**src/rtl/monitor_porta.sv**
```systemverilog
// monitor_porta: reads the door controller's display outputs (7-seg HEX plus green/red LEDs).
// It filters the pattern, decodes it back into the door state and flags illegal state sequences.
// It also counts completed open/close cycles and error events.
// Optional build macro MONITOR_TIMEOUT_EN adds a dwell timer that flags a door stuck in motion;
// without it err_timeout is tied low and no timer logic exists.
module monitor_porta #(
  parameter int STABLE_CYCLES = 2,
  parameter int MAX_MOV       = 200,
  parameter int CNT_W         = 8
) (
  input  logic             i_clock,
  input  logic             i_reset_n,
  input  logic [6:0]       i_hex,
  input  logic             i_led_verde,
  input  logic             i_led_vermelho,
  input  logic             i_clear_err,
  output logic [2:0]       o_estado,
  output logic             o_estado_valido,
  output logic             o_mudou,
  output logic             o_err_transicao,
  output logic             o_err_codigo,
  output logic             o_err_timeout,
  output logic [CNT_W-1:0] o_num_ciclos,
  output logic [CNT_W-1:0] o_num_erros
);

  typedef enum logic [2:0] {
    ST_DESCONHECIDO = 3'd0,
    ST_FECHADO      = 3'd1,
    ST_ABRINDO      = 3'd2,
    ST_ABERTO       = 3'd3,
    ST_FECHANDO     = 3'd4
  } estado_t;

  // Active-low segment codes {g,f,e,d,c,b,a}
  localparam logic [6:0] HEX_F = 7'b0001110;
  localparam logic [6:0] HEX_O = 7'b1000000;
  localparam logic [6:0] HEX_A = 7'b0001000;

  // Stability counter must reach STABLE_CYCLES+1, where it parks after an acceptance
  localparam int SCNT_W = $clog2(STABLE_CYCLES + 2);

  if (STABLE_CYCLES < 1 || MAX_MOV < 2 || CNT_W < 2) begin : g_param_check
    $error("monitor_porta: STABLE_CYCLES>=1, MAX_MOV>=2 and CNT_W>=2 are required");
  end

  // Saturating add of a small event count to a CNT_W counter
  function automatic logic [CNT_W-1:0] sat_add(input logic [CNT_W-1:0] a, input logic [1:0] b);
    logic [CNT_W:0] s;
    s = {1'b0, a} + {{(CNT_W-1){1'b0}}, b};
    if (s[CNT_W]) return {CNT_W{1'b1}};
    return s[CNT_W-1:0];
  endfunction

  // Legal door-state successors (re-open from FECHANDO included)
  function automatic logic is_legal(input estado_t from, input estado_t to);
    logic ok;
    ok = 1'b0;
    case (from)
      ST_FECHADO:  ok = (to == ST_ABRINDO);
      ST_ABRINDO:  ok = (to == ST_ABERTO);
      ST_ABERTO:   ok = (to == ST_FECHANDO);
      ST_FECHANDO: ok = (to == ST_FECHADO) || (to == ST_ABRINDO);
      default:     ok = 1'b0;
    endcase
    return ok;
  endfunction

  logic [8:0]        w_tuple;
  logic [8:0]        r_smp;
  logic [SCNT_W-1:0] r_cnt, w_cnt_nxt;
  logic              w_accept;
  estado_t           w_dec;
  logic              w_dec_ok;

  estado_t           r_estado, w_estado_nxt;
  logic              r_valido, w_valido_nxt;
  logic              r_mudou, w_mudou_nxt;
  logic              r_inv, w_inv_nxt;
  logic              r_err_tr, w_err_tr_nxt;
  logic              r_err_cod, w_err_cod_nxt;
  logic [CNT_W-1:0]  r_ciclos, w_ciclos_nxt;
  logic [CNT_W-1:0]  r_erros, w_erros_nxt;
  logic              w_tr_new, w_cod_new, w_to_new;
  logic [1:0]        w_err_inc;

  assign w_tuple  = {i_hex, i_led_verde, i_led_vermelho};
  // A sample that has been held STABLE_CYCLES edges is accepted exactly once
  assign w_accept = (r_cnt == SCNT_W'(STABLE_CYCLES));

  // Stability counter: restarts at 1 on a new sample, parks one past the acceptance point
  always_comb begin
    w_cnt_nxt = r_cnt;
    if (w_tuple != r_smp) begin
      w_cnt_nxt = SCNT_W'(1);
    end else if (r_cnt != SCNT_W'(STABLE_CYCLES + 1)) begin
      w_cnt_nxt = r_cnt + SCNT_W'(1);
    end
  end

  // Decode the registered display tuple into a door state
  always_comb begin
    w_dec    = ST_DESCONHECIDO;
    w_dec_ok = 1'b0;
    case (r_smp)
      {HEX_F, 2'b01}: begin w_dec = ST_FECHADO;  w_dec_ok = 1'b1; end
      {HEX_A, 2'b11}: begin w_dec = ST_ABRINDO;  w_dec_ok = 1'b1; end
      {HEX_O, 2'b10}: begin w_dec = ST_ABERTO;   w_dec_ok = 1'b1; end
      {HEX_F, 2'b11}: begin w_dec = ST_FECHANDO; w_dec_ok = 1'b1; end
      default:        begin w_dec = ST_DESCONHECIDO; w_dec_ok = 1'b0; end
    endcase
  end

  // Acceptance: state update, transition check, cycle counting, code-error detection
  always_comb begin
    w_estado_nxt = r_estado;
    w_valido_nxt = r_valido;
    w_mudou_nxt  = 1'b0;
    w_inv_nxt    = r_inv;
    w_ciclos_nxt = r_ciclos;
    w_tr_new     = 1'b0;
    w_cod_new    = 1'b0;
    if (w_accept) begin
      if (!w_dec_ok) begin
        // Undecodable pattern: state is held and only the first acceptance of the episode counts
        w_valido_nxt = 1'b0;
        if (!r_inv) begin
          w_cod_new = 1'b1;
          w_inv_nxt = 1'b1;
        end
      end else begin
        w_valido_nxt = 1'b1;
        w_inv_nxt    = 1'b0;
        if (w_dec != r_estado) begin
          w_estado_nxt = w_dec;
          w_mudou_nxt  = 1'b1;
          if (r_estado != ST_DESCONHECIDO && !is_legal(r_estado, w_dec)) begin
            w_tr_new = 1'b1;
          end
          if (r_estado == ST_FECHANDO && w_dec == ST_FECHADO) begin
            w_ciclos_nxt = sat_add(r_ciclos, 2'd1);
          end
        end
      end
    end
  end

`ifdef MONITOR_TIMEOUT_EN
  localparam int DW_W = $clog2(MAX_MOV + 1);

  logic [DW_W-1:0] r_dwell, w_dwell_nxt;
  logic            r_err_to, w_err_to_nxt;

  // Dwell timer: restarts on any state change, fires once when a motion state reaches MAX_MOV
  always_comb begin
    w_dwell_nxt = r_dwell;
    w_to_new    = 1'b0;
    if (w_mudou_nxt) begin
      w_dwell_nxt = '0;
    end else if ((r_estado == ST_ABRINDO || r_estado == ST_FECHANDO) &&
                 r_dwell != DW_W'(MAX_MOV)) begin
      w_dwell_nxt = r_dwell + DW_W'(1);
      if (r_dwell == DW_W'(MAX_MOV - 1)) w_to_new = 1'b1;
    end
  end

  assign w_err_to_nxt  = (i_clear_err ? 1'b0 : r_err_to) | w_to_new;
  assign o_err_timeout = r_err_to;

  // Dwell timer and timeout flag registers
  always_ff @(posedge i_clock) begin
    if (!i_reset_n) begin
      r_dwell  <= '0;
      r_err_to <= 1'b0;
    end else begin
      r_dwell  <= w_dwell_nxt;
      r_err_to <= w_err_to_nxt;
    end
  end
`else
  assign w_to_new      = 1'b0;
  assign o_err_timeout = 1'b0;
`endif

  // A new error in the same cycle as clear_err survives the clear
  assign w_err_inc     = 2'(w_tr_new) + 2'(w_cod_new) + 2'(w_to_new);
  assign w_err_tr_nxt  = (i_clear_err ? 1'b0 : r_err_tr) | w_tr_new;
  assign w_err_cod_nxt = (i_clear_err ? 1'b0 : r_err_cod) | w_cod_new;
  assign w_erros_nxt   = sat_add(i_clear_err ? '0 : r_erros, w_err_inc);

  // Filter and monitor state registers
  always_ff @(posedge i_clock) begin
    if (!i_reset_n) begin
      r_smp     <= '0;
      r_cnt     <= '0;
      r_estado  <= ST_DESCONHECIDO;
      r_valido  <= 1'b0;
      r_mudou   <= 1'b0;
      r_inv     <= 1'b0;
      r_err_tr  <= 1'b0;
      r_err_cod <= 1'b0;
      r_ciclos  <= '0;
      r_erros   <= '0;
    end else begin
      r_smp     <= w_tuple;
      r_cnt     <= w_cnt_nxt;
      r_estado  <= w_estado_nxt;
      r_valido  <= w_valido_nxt;
      r_mudou   <= w_mudou_nxt;
      r_inv     <= w_inv_nxt;
      r_err_tr  <= w_err_tr_nxt;
      r_err_cod <= w_err_cod_nxt;
      r_ciclos  <= w_ciclos_nxt;
      r_erros   <= w_erros_nxt;
    end
  end

  assign o_estado        = r_estado;
  assign o_estado_valido = r_valido;
  assign o_mudou         = r_mudou;
  assign o_err_transicao = r_err_tr;
  assign o_err_codigo    = r_err_cod;
  assign o_num_ciclos    = r_ciclos;
  assign o_num_erros     = r_erros;

endmodule

```
**config.mk**
```make
export PLATFORM = ihp-sg13g2
export DESIGN_NAME = monitor_porta
export DESIGN_NICKNAME = d
export VERILOG_FILES = /design/src/rtl/monitor_porta.sv
export SDC_FILE = /design/constraint.sdc
export NUM_CORES = 1
export LEC_CHECK = 0
export BUFFER_PORTS_ARGS = -buffer_cell sg13g2_buf_2
export CAP_MARGIN = 20
export CORE_MARGIN = 20
export CORE_UTILIZATION = 45
export DETAILED_ROUTE_END_ITERATION = 6
export PLACE_DENSITY_LB_ADDON = 0.05
export SETUP_SLACK_MARGIN = 0.3
export SLEW_MARGIN = 20
export SYNTH_ARGS = -nofsm -noshare
export SYNTH_HDL_FRONTEND = slang
export SYNTH_SLANG_ARGS = --single-unit
```
**constraint.sdc**
```tcl
create_clock -name i_clock -period 1.4 [get_ports i_clock]
set_input_delay 0 -clock i_clock [delete_from_list [all_inputs] [get_ports i_clock]]
set_output_delay 0 -clock i_clock [all_outputs]
set_load 0.05 [all_outputs]
```
==> results of run 1 <==
[final cells by class]
class                           instances  area [µm²]  area share (%)
Inverter                               16        87.1            1.80
Timing Repair Buffer                   95         934            19.3
Sequential cell                        35        1720            35.5
Clock inverter                          5        27.2           0.563
Multi-Input combinational cell        157        1670            34.7
Clock buffer                            9         131            2.70
Tie cell                               36         261            5.41
[registers in the layout, summed over array words and instances (netlist names)]
signal and flops:
r_smp 9, o_num_ciclos 8, o_num_erros 8, o_estado 3, r_cnt 2, o_err_codigo 1, o_err_transicao 1, o_estado_valido 1
o_mudou 1, r_inv 1
[cell families after synthesis]
| group | after synthesis | share of synthesized area, % |
|---|---|---|
| flops | 35 | 49.7 |
| xor+xnor | 10 | 4.21 |
| compound gates | 40 | 11.9 |
| mux | 3 | 1.58 |
| buf+inv | 25 | 4.68 |
| simple gates | 104 | 27.6 |
| other cells | 2 | 0.421 |
[worst min-delay path by stage]
stage	end	slack, ps
after floorplan	r_smp[0]$_SDFF_PN0_	90
after global placement	r_smp[4]$_SDFF_PN0_	160
after detailed placement	r_smp[4]$_SDFF_PN0_	160
after CTS	o_err_transicao$_SDFF_PN0_	20
after global routing	o_num_erros[3]$_SDFF_PN0_	30
final	o_err_transicao$_SDFF_PN0_	40
[worst max-delay path, delay by kind of cell (launching register included)]
family	cells	cell delay, ps
flops	1	180
buf+inv	2	300
compound gates	4	520
simple gates	2	300
xor+xnor	1	140
[power breakdown]
group	switching, mW	internal (mW)	total, mW
registers	0.00566	1.36	1.37
clock network	0.232	0.246	0.477
logic	0.0562	0.0543	0.111
total	0.294	1.66	1.96
[Yosys cell counts, types with 7 or more instances]
| master | count | area [µm²] |
|---|---|---|
| dfrbpq_1 | 35 | 1710 |
| nor2_1 | 19 | 138 |
| and2_1 | 18 | 163 |
| nand2_1 | 17 | 123 |
| inv_1 | 16 | 87.1 |
| o21ai_1 | 16 | 145 |
| a21oi_1 | 13 | 118 |
| nor3_1 | 10 | 90.7 |
| nor4_1 | 8 | 87.1 |
| xnor2_1 | 8 | 116 |
| a221oi_1 | 7 | 102 |
| buf_1 | 7 | 50.8 |
[timing repair]
action | in CTS | in global routing
setup endpoints to repair | 22 | 25
resized for setup | 3 | 28
hold buffers | 10 | 0
endpoints found under the hold margin | 11 | 0
setup buffers | 3 | 8
gates cloned | 0 | 0
pin swaps | 2 | 13
[metal layers]
metal	global-route usage, %	up-vias	wire length [µm]
Metal2	14.9	755	3690
Metal3	9.22	25	2870
Metal5	0	-	0
Metal4	0	0	116
Metal1	-	1012	-
==> impl_metrics.py, run 1 <==
metrics = {
    "die": {
        "core_area_um2": 7260,
        "start_util_pct": 47.5,
        "fp.dieW_um": 128,
        "ios": 36,
        "die_area_um2": 16300,
        "dieHeight_um": 128,
        "taps": 0,
        "rows": 22,
    },
    "setup_path": {
        "crit_fanout": 7,
        "slowest_delay_ps": 200,
        "crit_start": "r_smp[6]$_SDFF_PN0_",
        "r2r_setup_slack_ps": -180,
        "worstReg2RegStart": "r_smp[6]$_SDFF_PN0_",
        "endpoint_kind": "register",
        "crit_path_end": "o_num_erros[4]$_SDFF_PN0_",
        "path_cells": "or3_1 > nor4_2 > buf_2 > a22oi_1 > xnor2_1 > a221oi_1 > buf_2 > o21ai_1 > a221oi_1",
        "r2r_end": "o_num_erros[4]$_SDFF_PN0_",
        "critPathKind": "reg2reg",
        "cp.arrival_ps": 1660,
        "start_kind": "register",
        "r2r_cells": 9,
        "crit_slowest_cell": "or3_1",
        "crit_required_ps": 1480,
    },
    "grt": {
        "grt_pass1_vias": 1879,
        "antenna_found_initial": 0,
        "grt_pass1_wl_um": 10600,
        "grt_overflow": 0,
        "grt_max_degree": 9,
        "track_usage_pct": 5.86,
    },
    "pwr": {
        "power_density_nw_per_um2": 405,
        "power_mw": 1.96,
        "ir_worst_vdd_mv": 2.92,
        "leakage_nw": 176,
    },
    "drt": {
        "drt_drc_violations_left": 0,
        "drtIter0Drc": 73,
        "avgRoutedWirePerCell_um": 18.9,
        "vias": 1792,
        "final_antenna_net_count": 0,
        "drt-pass1-iter-count": 4,
        "via_per_inst": 5.08,
        "drt_wl_total_um": 6680,
    },
    "layout": {
        "drive_gt1_share_pct": 23.2,
        "final_util_pct": 66.5,
        "antennaDiodeCount": 0,
        "finish.instance_area_um2": 4830,
        "fillCellCount": 376,
        "instances_no_fill": 353,
        "area_growth_syn_to_layout_pct": 40.0,
        "mostFrequentLayoutCells": "45 x buf_2, 35 x tiehi, 35 x buf_1",
        "nNetsFinal": 362,
        "layout_commonest_cell": "buf_2",
    },
    "synthesis": {
        "synth_area_um2": 3450,
        "syn_avg_cell_area_um2": 15.8,
        "ys.flop_type": "dfrbpq_1",
        "ys_seq_area_share_pct": 49.7,
        "yosys_warnings": 1,
        "synth-seq-cells": 35,
        "yosysUniqueCellTypes": 31,
        "syn_inst": 219,
    },
    "worst_hold_path": {
        "whs_path_depth": 4,
        "hold_start": "i_clear_err",
        "hold_class": "in2reg",
    },
    "timing": {
        "setup_slack_ps": -177,
        "slew_violations": 0,
        "setup_viol": 11,
        "finalHoldViolations": 0,
        "layout_min_cycle_time_ps": 1580,
        "whs_ps": 41.9,
        "tightest_slew_ps": 215,
        "final.period_utilization_pct": 113,
        "max-slew-margin-rel_pct": 91.4,
        "skew_ps": 3.93,
        "clock.fmax_mhz": 634,
        "rsz0062_at_grt": "true",
        "fin_setup_tns_ps": -1370,
        "drv_fanout": 0,
    },
    "cts": {
        "clock_latency_ps": 220,
        "cts_max_path_buffers": 2,
        "cts.reportedPaths.clkPinSlew_ps": 40,
        "cts_root_buf": "buf_4",
        "cts_buffers": 9,
        "h-tree-depth": 3,
        "cts_sinks": 35,
        "cts_tree": "built",
    },
    "place": {
        "dpl_cell_area_um2": 4250,
        "dp_hpwl_um": 4860,
        "place_congestion": 0.495,
        "place_ws_ps": -139,
        "dp.cells": 318,
        "io_buffers": 34,
    },
    "flow_run": {
        "maxCapViolCount": 0,
    },
    "status": {
        "violations": "setup timing",
        "outcome": "complete, but fails checks",
    },
}
(Power assumes the default switching activity.)
==> run 2: changes to the inputs <==
--- a/config.mk
+++ b/config.mk
@@ -8,7 +8,7 @@
 export BUFFER_PORTS_ARGS = -buffer_cell sg13g2_buf_2
 export CAP_MARGIN = 20
 export CORE_MARGIN = 20
-export CORE_UTILIZATION = 45
+export CORE_UTILIZATION = 51
 export DETAILED_ROUTE_END_ITERATION = 6
 export PLACE_DENSITY_LB_ADDON = 0.05
 export SETUP_SLACK_MARGIN = 0.3
==> impl_metrics.py, run 2 (synthesis results as in run 1) <==
metrics = {
    "status": {
        "outcome": "complete, but fails checks",
        "violations": "setup timing",
    },
    "timing": {
        "clock.fmax_mhz": 626,
        "slew_violations": 0,
        "max-slew-margin-rel_pct": 90.7,
        "final.period_utilization_pct": 114,
        "rsz0062_at_grt": "true",
        "setup_slack_ps": -198,
        "layout_min_cycle_time_ps": 1600,
        "drv_fanout": 0,
        "whs_ps": 41.0,
        "skew_ps": 4.39,
        "finalHoldViolations": 0,
        "setup_viol": 12,
        "tightest_slew_ps": 233,
    },
    "die": {
        "taps": 0,
        "dieHeight_um": 122,
        "core_area_um2": 6520,
        "start_util_pct": 53.0,
        "ios": 36,
        "rows": 21,
        "fp.dieW_um": 122,
        "die_area_um2": 14900,
    },
    "grt": {
        "grt_overflow": 0,
        "antenna_found_initial": 0,
        "track_usage_pct": 6.60,
        "grt_max_degree": 9,
        "grt_pass1_wl_um": 10700,
        "grt_pass1_vias": 1869,
    },
    "cts": {
        "cts_root_buf": "buf_4",
        "cts_buffers": 9,
        "h-tree-depth": 3,
        "clock_latency_ps": 220,
        "cts_tree": "built",
        "cts_max_path_buffers": 2,
        "cts.reportedPaths.clkPinSlew_ps": 40,
        "cts_sinks": 35,
    },
    "drt": {
        "metal4_length_um": 194,
        "drt_drc_violations_left": 0,
        "dr_wl_metal3_um": 2750,
        "final_antenna_net_count": 0,
        "vias": 1834,
        "drt-pass1-iter-count": 4,
        "drt_wl_total_um": 6900,
        "metal2Wirelength_um": 3950,
        "drtIter0Drc": 82,
        "via_per_inst": 5.17,
        "avgRoutedWirePerCell_um": 19.4,
    },
    "setup_path": {
        "path_cells": "or3_1 > buf_1 > nor4_2 > or2_1 > a22oi_1 > a221oi_1 > buf_2 > buf_1 > or3_1 > and3_1",
        "crit_required_ps": 1510,
        "cp.arrival_ps": 1700,
        "r2r_cells": 10,
        "endpoint_kind": "register",
        "slowest_delay_ps": 240,
        "start_kind": "register",
        "crit_slowest_cell": "a221oi_1",
        "crit_fanout": 4,
        "critPathKind": "reg2reg",
    },
    "worst_hold_path": {
        "whs_path_depth": 4,
        "hold_class": "in2reg",
    },
    "pwr": {
        "p_seq_share_pct": 69.5,
        "p_sw_mw": 0.305,
        "leakage_nw": 132,
        "clkPwrFrac_pct": 24.8,
        "p_sw_share_pct": 15.5,
        "pwr-share-comb_pct": 5.7,
        "ir_worst_vdd_mv": 3.32,
        "power_density_nw_per_um2": 409,
        "p_int_mw": 1.66,
    },
    "flow_run": {
        "maxCapViolCount": 0,
    },
    "layout": {
        "area_growth_syn_to_layout_pct": 39.5,
        "finish.instance_area_um2": 4810,
        "drive_gt1_share_pct": 22.3,
        "final_util_pct": 73.9,
        "instances_no_fill": 355,
        "antennaDiodeCount": 0,
        "largest_reg_flops": 9,
        "layout_commonest_cell": "buf_2",
        "fillCellCount": 308,
        "nNetsFinal": 364,
        "top_register": "r_smp",
        "mostFrequentLayoutCells": "44 x buf_2, 40 x buf_1, 35 x dfrbpq_1, 35 x tiehi, 20 x inv_1",
    },
    "place": {
        "io_buffers": 34,
        "place_congestion": 0.486,
        "dpl_cell_area_um2": 4250,
        "dp.cells": 318,
        "dp_hpwl_um": 4900,
    },
}
[run 2: power groups by stage]
stage | logic, mW | registers, mW | clock network [mW]
final | 0.112 | 1.37 | 0.487
after floorplan | 0.0495 | 1.38 | 0
after CTS | 0.107 | 1.37 | 0.498
after detailed placement | 0.0836 | 1.38 | 0
after global routing | 0.124 | 1.37 | 0.542
after global placement | 0.0831 | 1.38 | 0
[run 2: layout make-up]
cell class / count / area, µm² / share of cell area [%]
tie: 36 / 261 / 5.43
clock inverter: 5 / 27.2 / 0.565
sequential: 35 / 1710 / 35.6
timing repair buffer: 97 / 914 / 19.0
inverter: 16 / 92.5 / 1.92
clock buffer: 9 / 131 / 2.71
multi-input combinational: 157 / 1670 / 34.8
[run 2: metal layers]
layer / vias to the layer above / GRT usage (%) / share of wire, %
Metal4: 0 / 0 / 2.8
Metal1: 1008 / - / -
Metal3: 35 / 9.68 / 40
Metal5: - / 0 / 0
Metal2: 791 / 17.7 / 57
[run 2: worst max-delay path: cells and delay by family (launching register included)]
family / cells / cell delay, ps
and+or+nand+nor: 5 / 650
buffers and inverters: 3 / 330
AOI/OAI and AO/OA: 2 / 330
DFF: 1 / 180
[run 2: worst paths after layout]
check                      startpoint                   endpoint  slack, ps
hold reg to reg    r_inv$_SDFFE_PN0P_         r_inv$_SDFFE_PN0P_        310
hold / removal            i_clear_err  o_num_erros[3]$_SDFF_PN0_         40
setup reg to reg  r_smp[6]$_SDFF_PN0_  o_num_erros[0]$_SDFF_PN0_       -200
setup / recovery  r_smp[6]$_SDFF_PN0_  o_num_erros[0]$_SDFF_PN0_       -200
[run 2: through the flow]
| stage | power, mW | TNS (ps) | setup WS (ps) |
|---|---|---|---|
| 2_1_floorplan | 1.43 | -793 | -117 |
| 3_3_place_gp | 1.47 | -2070 | -230 |
| 3_5_place_dp | 1.47 | -2280 | -290 |
| 4_1_cts | 1.97 | -1190 | -182 |
| 5_1_grt | 2.03 | -2990 | -325 |
| 6_report | 1.97 | -1430 | -198 |
[run 2: timing repair]
action,4_1_cts,5_1_grt
hold endpoints to repair,13,0
setup buffers,10,3
hold buffers,10,0
pin swaps,17,6
setup endpoints to repair,22,24
gates resized for setup,23,6
==> run 3: changes to the inputs <==
--- a/config.mk
+++ b/config.mk
@@ -8,7 +8,7 @@
 export BUFFER_PORTS_ARGS = -buffer_cell sg13g2_buf_2
 export CAP_MARGIN = 20
 export CORE_MARGIN = 20
-export CORE_UTILIZATION = 51
+export CORE_UTILIZATION = 50
 export DETAILED_ROUTE_END_ITERATION = 6
 export PLACE_DENSITY_LB_ADDON = 0.05
 export SETUP_SLACK_MARGIN = 0.3
==> impl_metrics.py, run 3 (synthesis results as in run 1) <==
metrics = {
    "setup_path": {
        "slowest_delay_ps": 190,
        "path_cells": "or3_1 > buf_1 > nor4_2 > buf_2 > nand2_1 > a22oi_1 > a221oi_1 > buf_2 > or2_2 > a221oi_1",
        "crit_fanout": 6,
        "critPathKind": "reg2reg",
        "crit_slowest_cell": "or3_1",
        "critical-path-top-delay-family": "simple AND/OR/NAND/NOR gates",
        "endpoint_kind": "register",
        "worst-path-buf-inv": 3,
        "cp.arrival_ps": 1790,
        "start_kind": "register",
        "crit_required_ps": 1480,
    },
    "drt": {
        "drt-pass1-iter-count": 4,
        "drt_wl_total_um": 7300,
        "avgRoutedWirePerCell_um": 20.3,
        "via_per_inst": 5.30,
        "final_antenna_net_count": 0,
        "drtIter0Drc": 150,
        "metal4_length_um": 267,
        "drt_drc_violations_left": 0,
        "dr_wl_metal3_um": 2850,
        "vias": 1907,
        "metal2Wirelength_um": 4190,
    },
    "grt": {
        "antenna_found_initial": 0,
        "track_usage_pct": 6.51,
        "grt_pass1_wl_um": 11100,
        "grt_max_degree": 9,
        "grt_pass1_vias": 1878,
        "grt_overflow": 0,
    },
    "pwr": {
        "power_density_nw_per_um2": 397,
        "ir_worst_vdd_mv": 2.94,
        "power_mw": 1.96,
        "leakage_nw": 124,
    },
    "die": {
        "fp.dieW_um": 123,
        "die_area_um2": 15100,
        "ios": 36,
        "taps": 0,
        "core_area_um2": 6550,
        "dieHeight_um": 123,
        "rows": 21,
        "start_util_pct": 52.7,
    },
    "layout": {
        "mostFrequentLayoutCells": "47 x buf_2, 40 x buf_1, 35 x tiehi",
        "layout_commonest_cell": "buf_2",
        "fillCellCount": 329,
        "regArea_um2": 1720,
        "top_register": "r_smp",
        "largest_reg_flops": 9,
        "nNetsFinal": 369,
        "final_util_pct": 75.4,
        "antennaDiodeCount": 0,
        "multiInputGateArea_um2": 1730,
        "area_growth_syn_to_layout_pct": 43.2,
        "drive_gt1_share_pct": 25.8,
    },
    "timing": {
        "drv_fanout": 0,
        "final.period_utilization_pct": 122,
        "setup_viol": 17,
        "slew_violations": 0,
        "max-slew-margin-rel_pct": 89.6,
        "clock.fmax_mhz": 587,
        "skew_ps": 3.97,
        "tightest_slew_ps": 261,
        "setup_slack_ps": -303,
        "rsz0062_at_grt": "true",
        "finalHoldViolations": 0,
        "layout_min_cycle_time_ps": 1700,
    },
    "cts": {
        "cts_max_path_buffers": 2,
        "cts_tree": "built",
        "cts_root_buf": "buf_4",
        "cts_sinks": 35,
        "cts_buffers": 9,
        "cts.reportedPaths.clkPinSlew_ps": 40,
        "h-tree-depth": 3,
        "clock_latency_ps": 220,
    },
    "flow_run": {
        "maxCapViolCount": 0,
    },
    "place": {
        "io_buffers": 34,
        "dp_hpwl_um": 4890,
        "place_congestion": 0.502,
    },
    "worst_hold_path": {
        "hold_class": "in2reg",
    },
    "status": {
        "violations": "setup timing",
        "outcome": "complete, but fails checks",
    },
}
[run 3: cell types whose count changed in the layout (fill, tap and decap cells not counted), sizes merged]
cell	delta
buf	+5
[run 3: path summary, 6_finish.rpt]
check / from / endpoint / slack, ps / cells past startpoint
setup reg to reg: r_smp[2]$_SDFF_PN0_ / o_num_erros[5]$_SDFF_PN0_ / -300 / 10
hold / removal: i_clear_err / o_err_transicao$_SDFF_PN0_ / 40 / 4
hold reg to reg: r_inv$_SDFFE_PN0P_ / r_inv$_SDFFE_PN0P_ / 300 / 2
setup / recovery: r_smp[2]$_SDFF_PN0_ / o_num_erros[5]$_SDFF_PN0_ / -300 / 10
[run 3: where the power goes]
part           internal (mW)  switching [mW]
logic                 0.0556          0.0604
registers               1.36         0.00560
clock network          0.246           0.232
total                   1.67           0.298
[run 3: layer usage]
metal / vias up / GRT usage, % / share of wire (%)
Metal1: 1022 / - / -
Metal2: 831 / 18.0 / 57
Metal3: 54 / 9.21 / 39
Metal4: 0 / 0 / 3.7
Metal5: - / 0 / 0
[run 3: repair_timing]
item | 4_1_cts | 5_1_grt
hold buffers | 10 | 0
endpoints found under the setup margin | 22 | 25
setup buffers | 14 | 10
pin swaps | 21 | 16
hold endpoints to repair | 12 | 0
gates resized for setup | 31 | 11
[run 3: metrics by stage]
| step | hold WS (ps) | instance area, µm² | setup WS, ps | setup TNS [ps] | cells |
|---|---|---|---|---|---|
| floorplan | 86.5 | 3730 | -117 | -793 | 253 |
| global placement | 160 | 4200 | -96.3 | -628 | 312 |
| detailed placement | 164 | 4200 | -122 | -865 | 312 |
| CTS | 35.8 | 4780 | -124 | -905 | 350 |
| global route | 31.6 | 4940 | -392 | -4300 | 360 |
| finish | 42.6 | 4940 | -303 | -2780 | 360 |
[run 3: cell type report]
class | instances | share of cell area [%]
tie | 36 | 5.29
inverter | 16 | 1.80
clock buffer | 9 | 2.64
multi-input combinational | 157 | 34.9
sequential | 35 | 34.8
clock inverter | 5 | 0.551
timing repair buffer | 102 | 20.0
[run 3: worst reg2reg max path: cells and delay by family (launching register included)]
family,cells,stage delay (ps)
buf+inv,3,370
compound gates,3,400
flops,1,180
simple gates,4,610
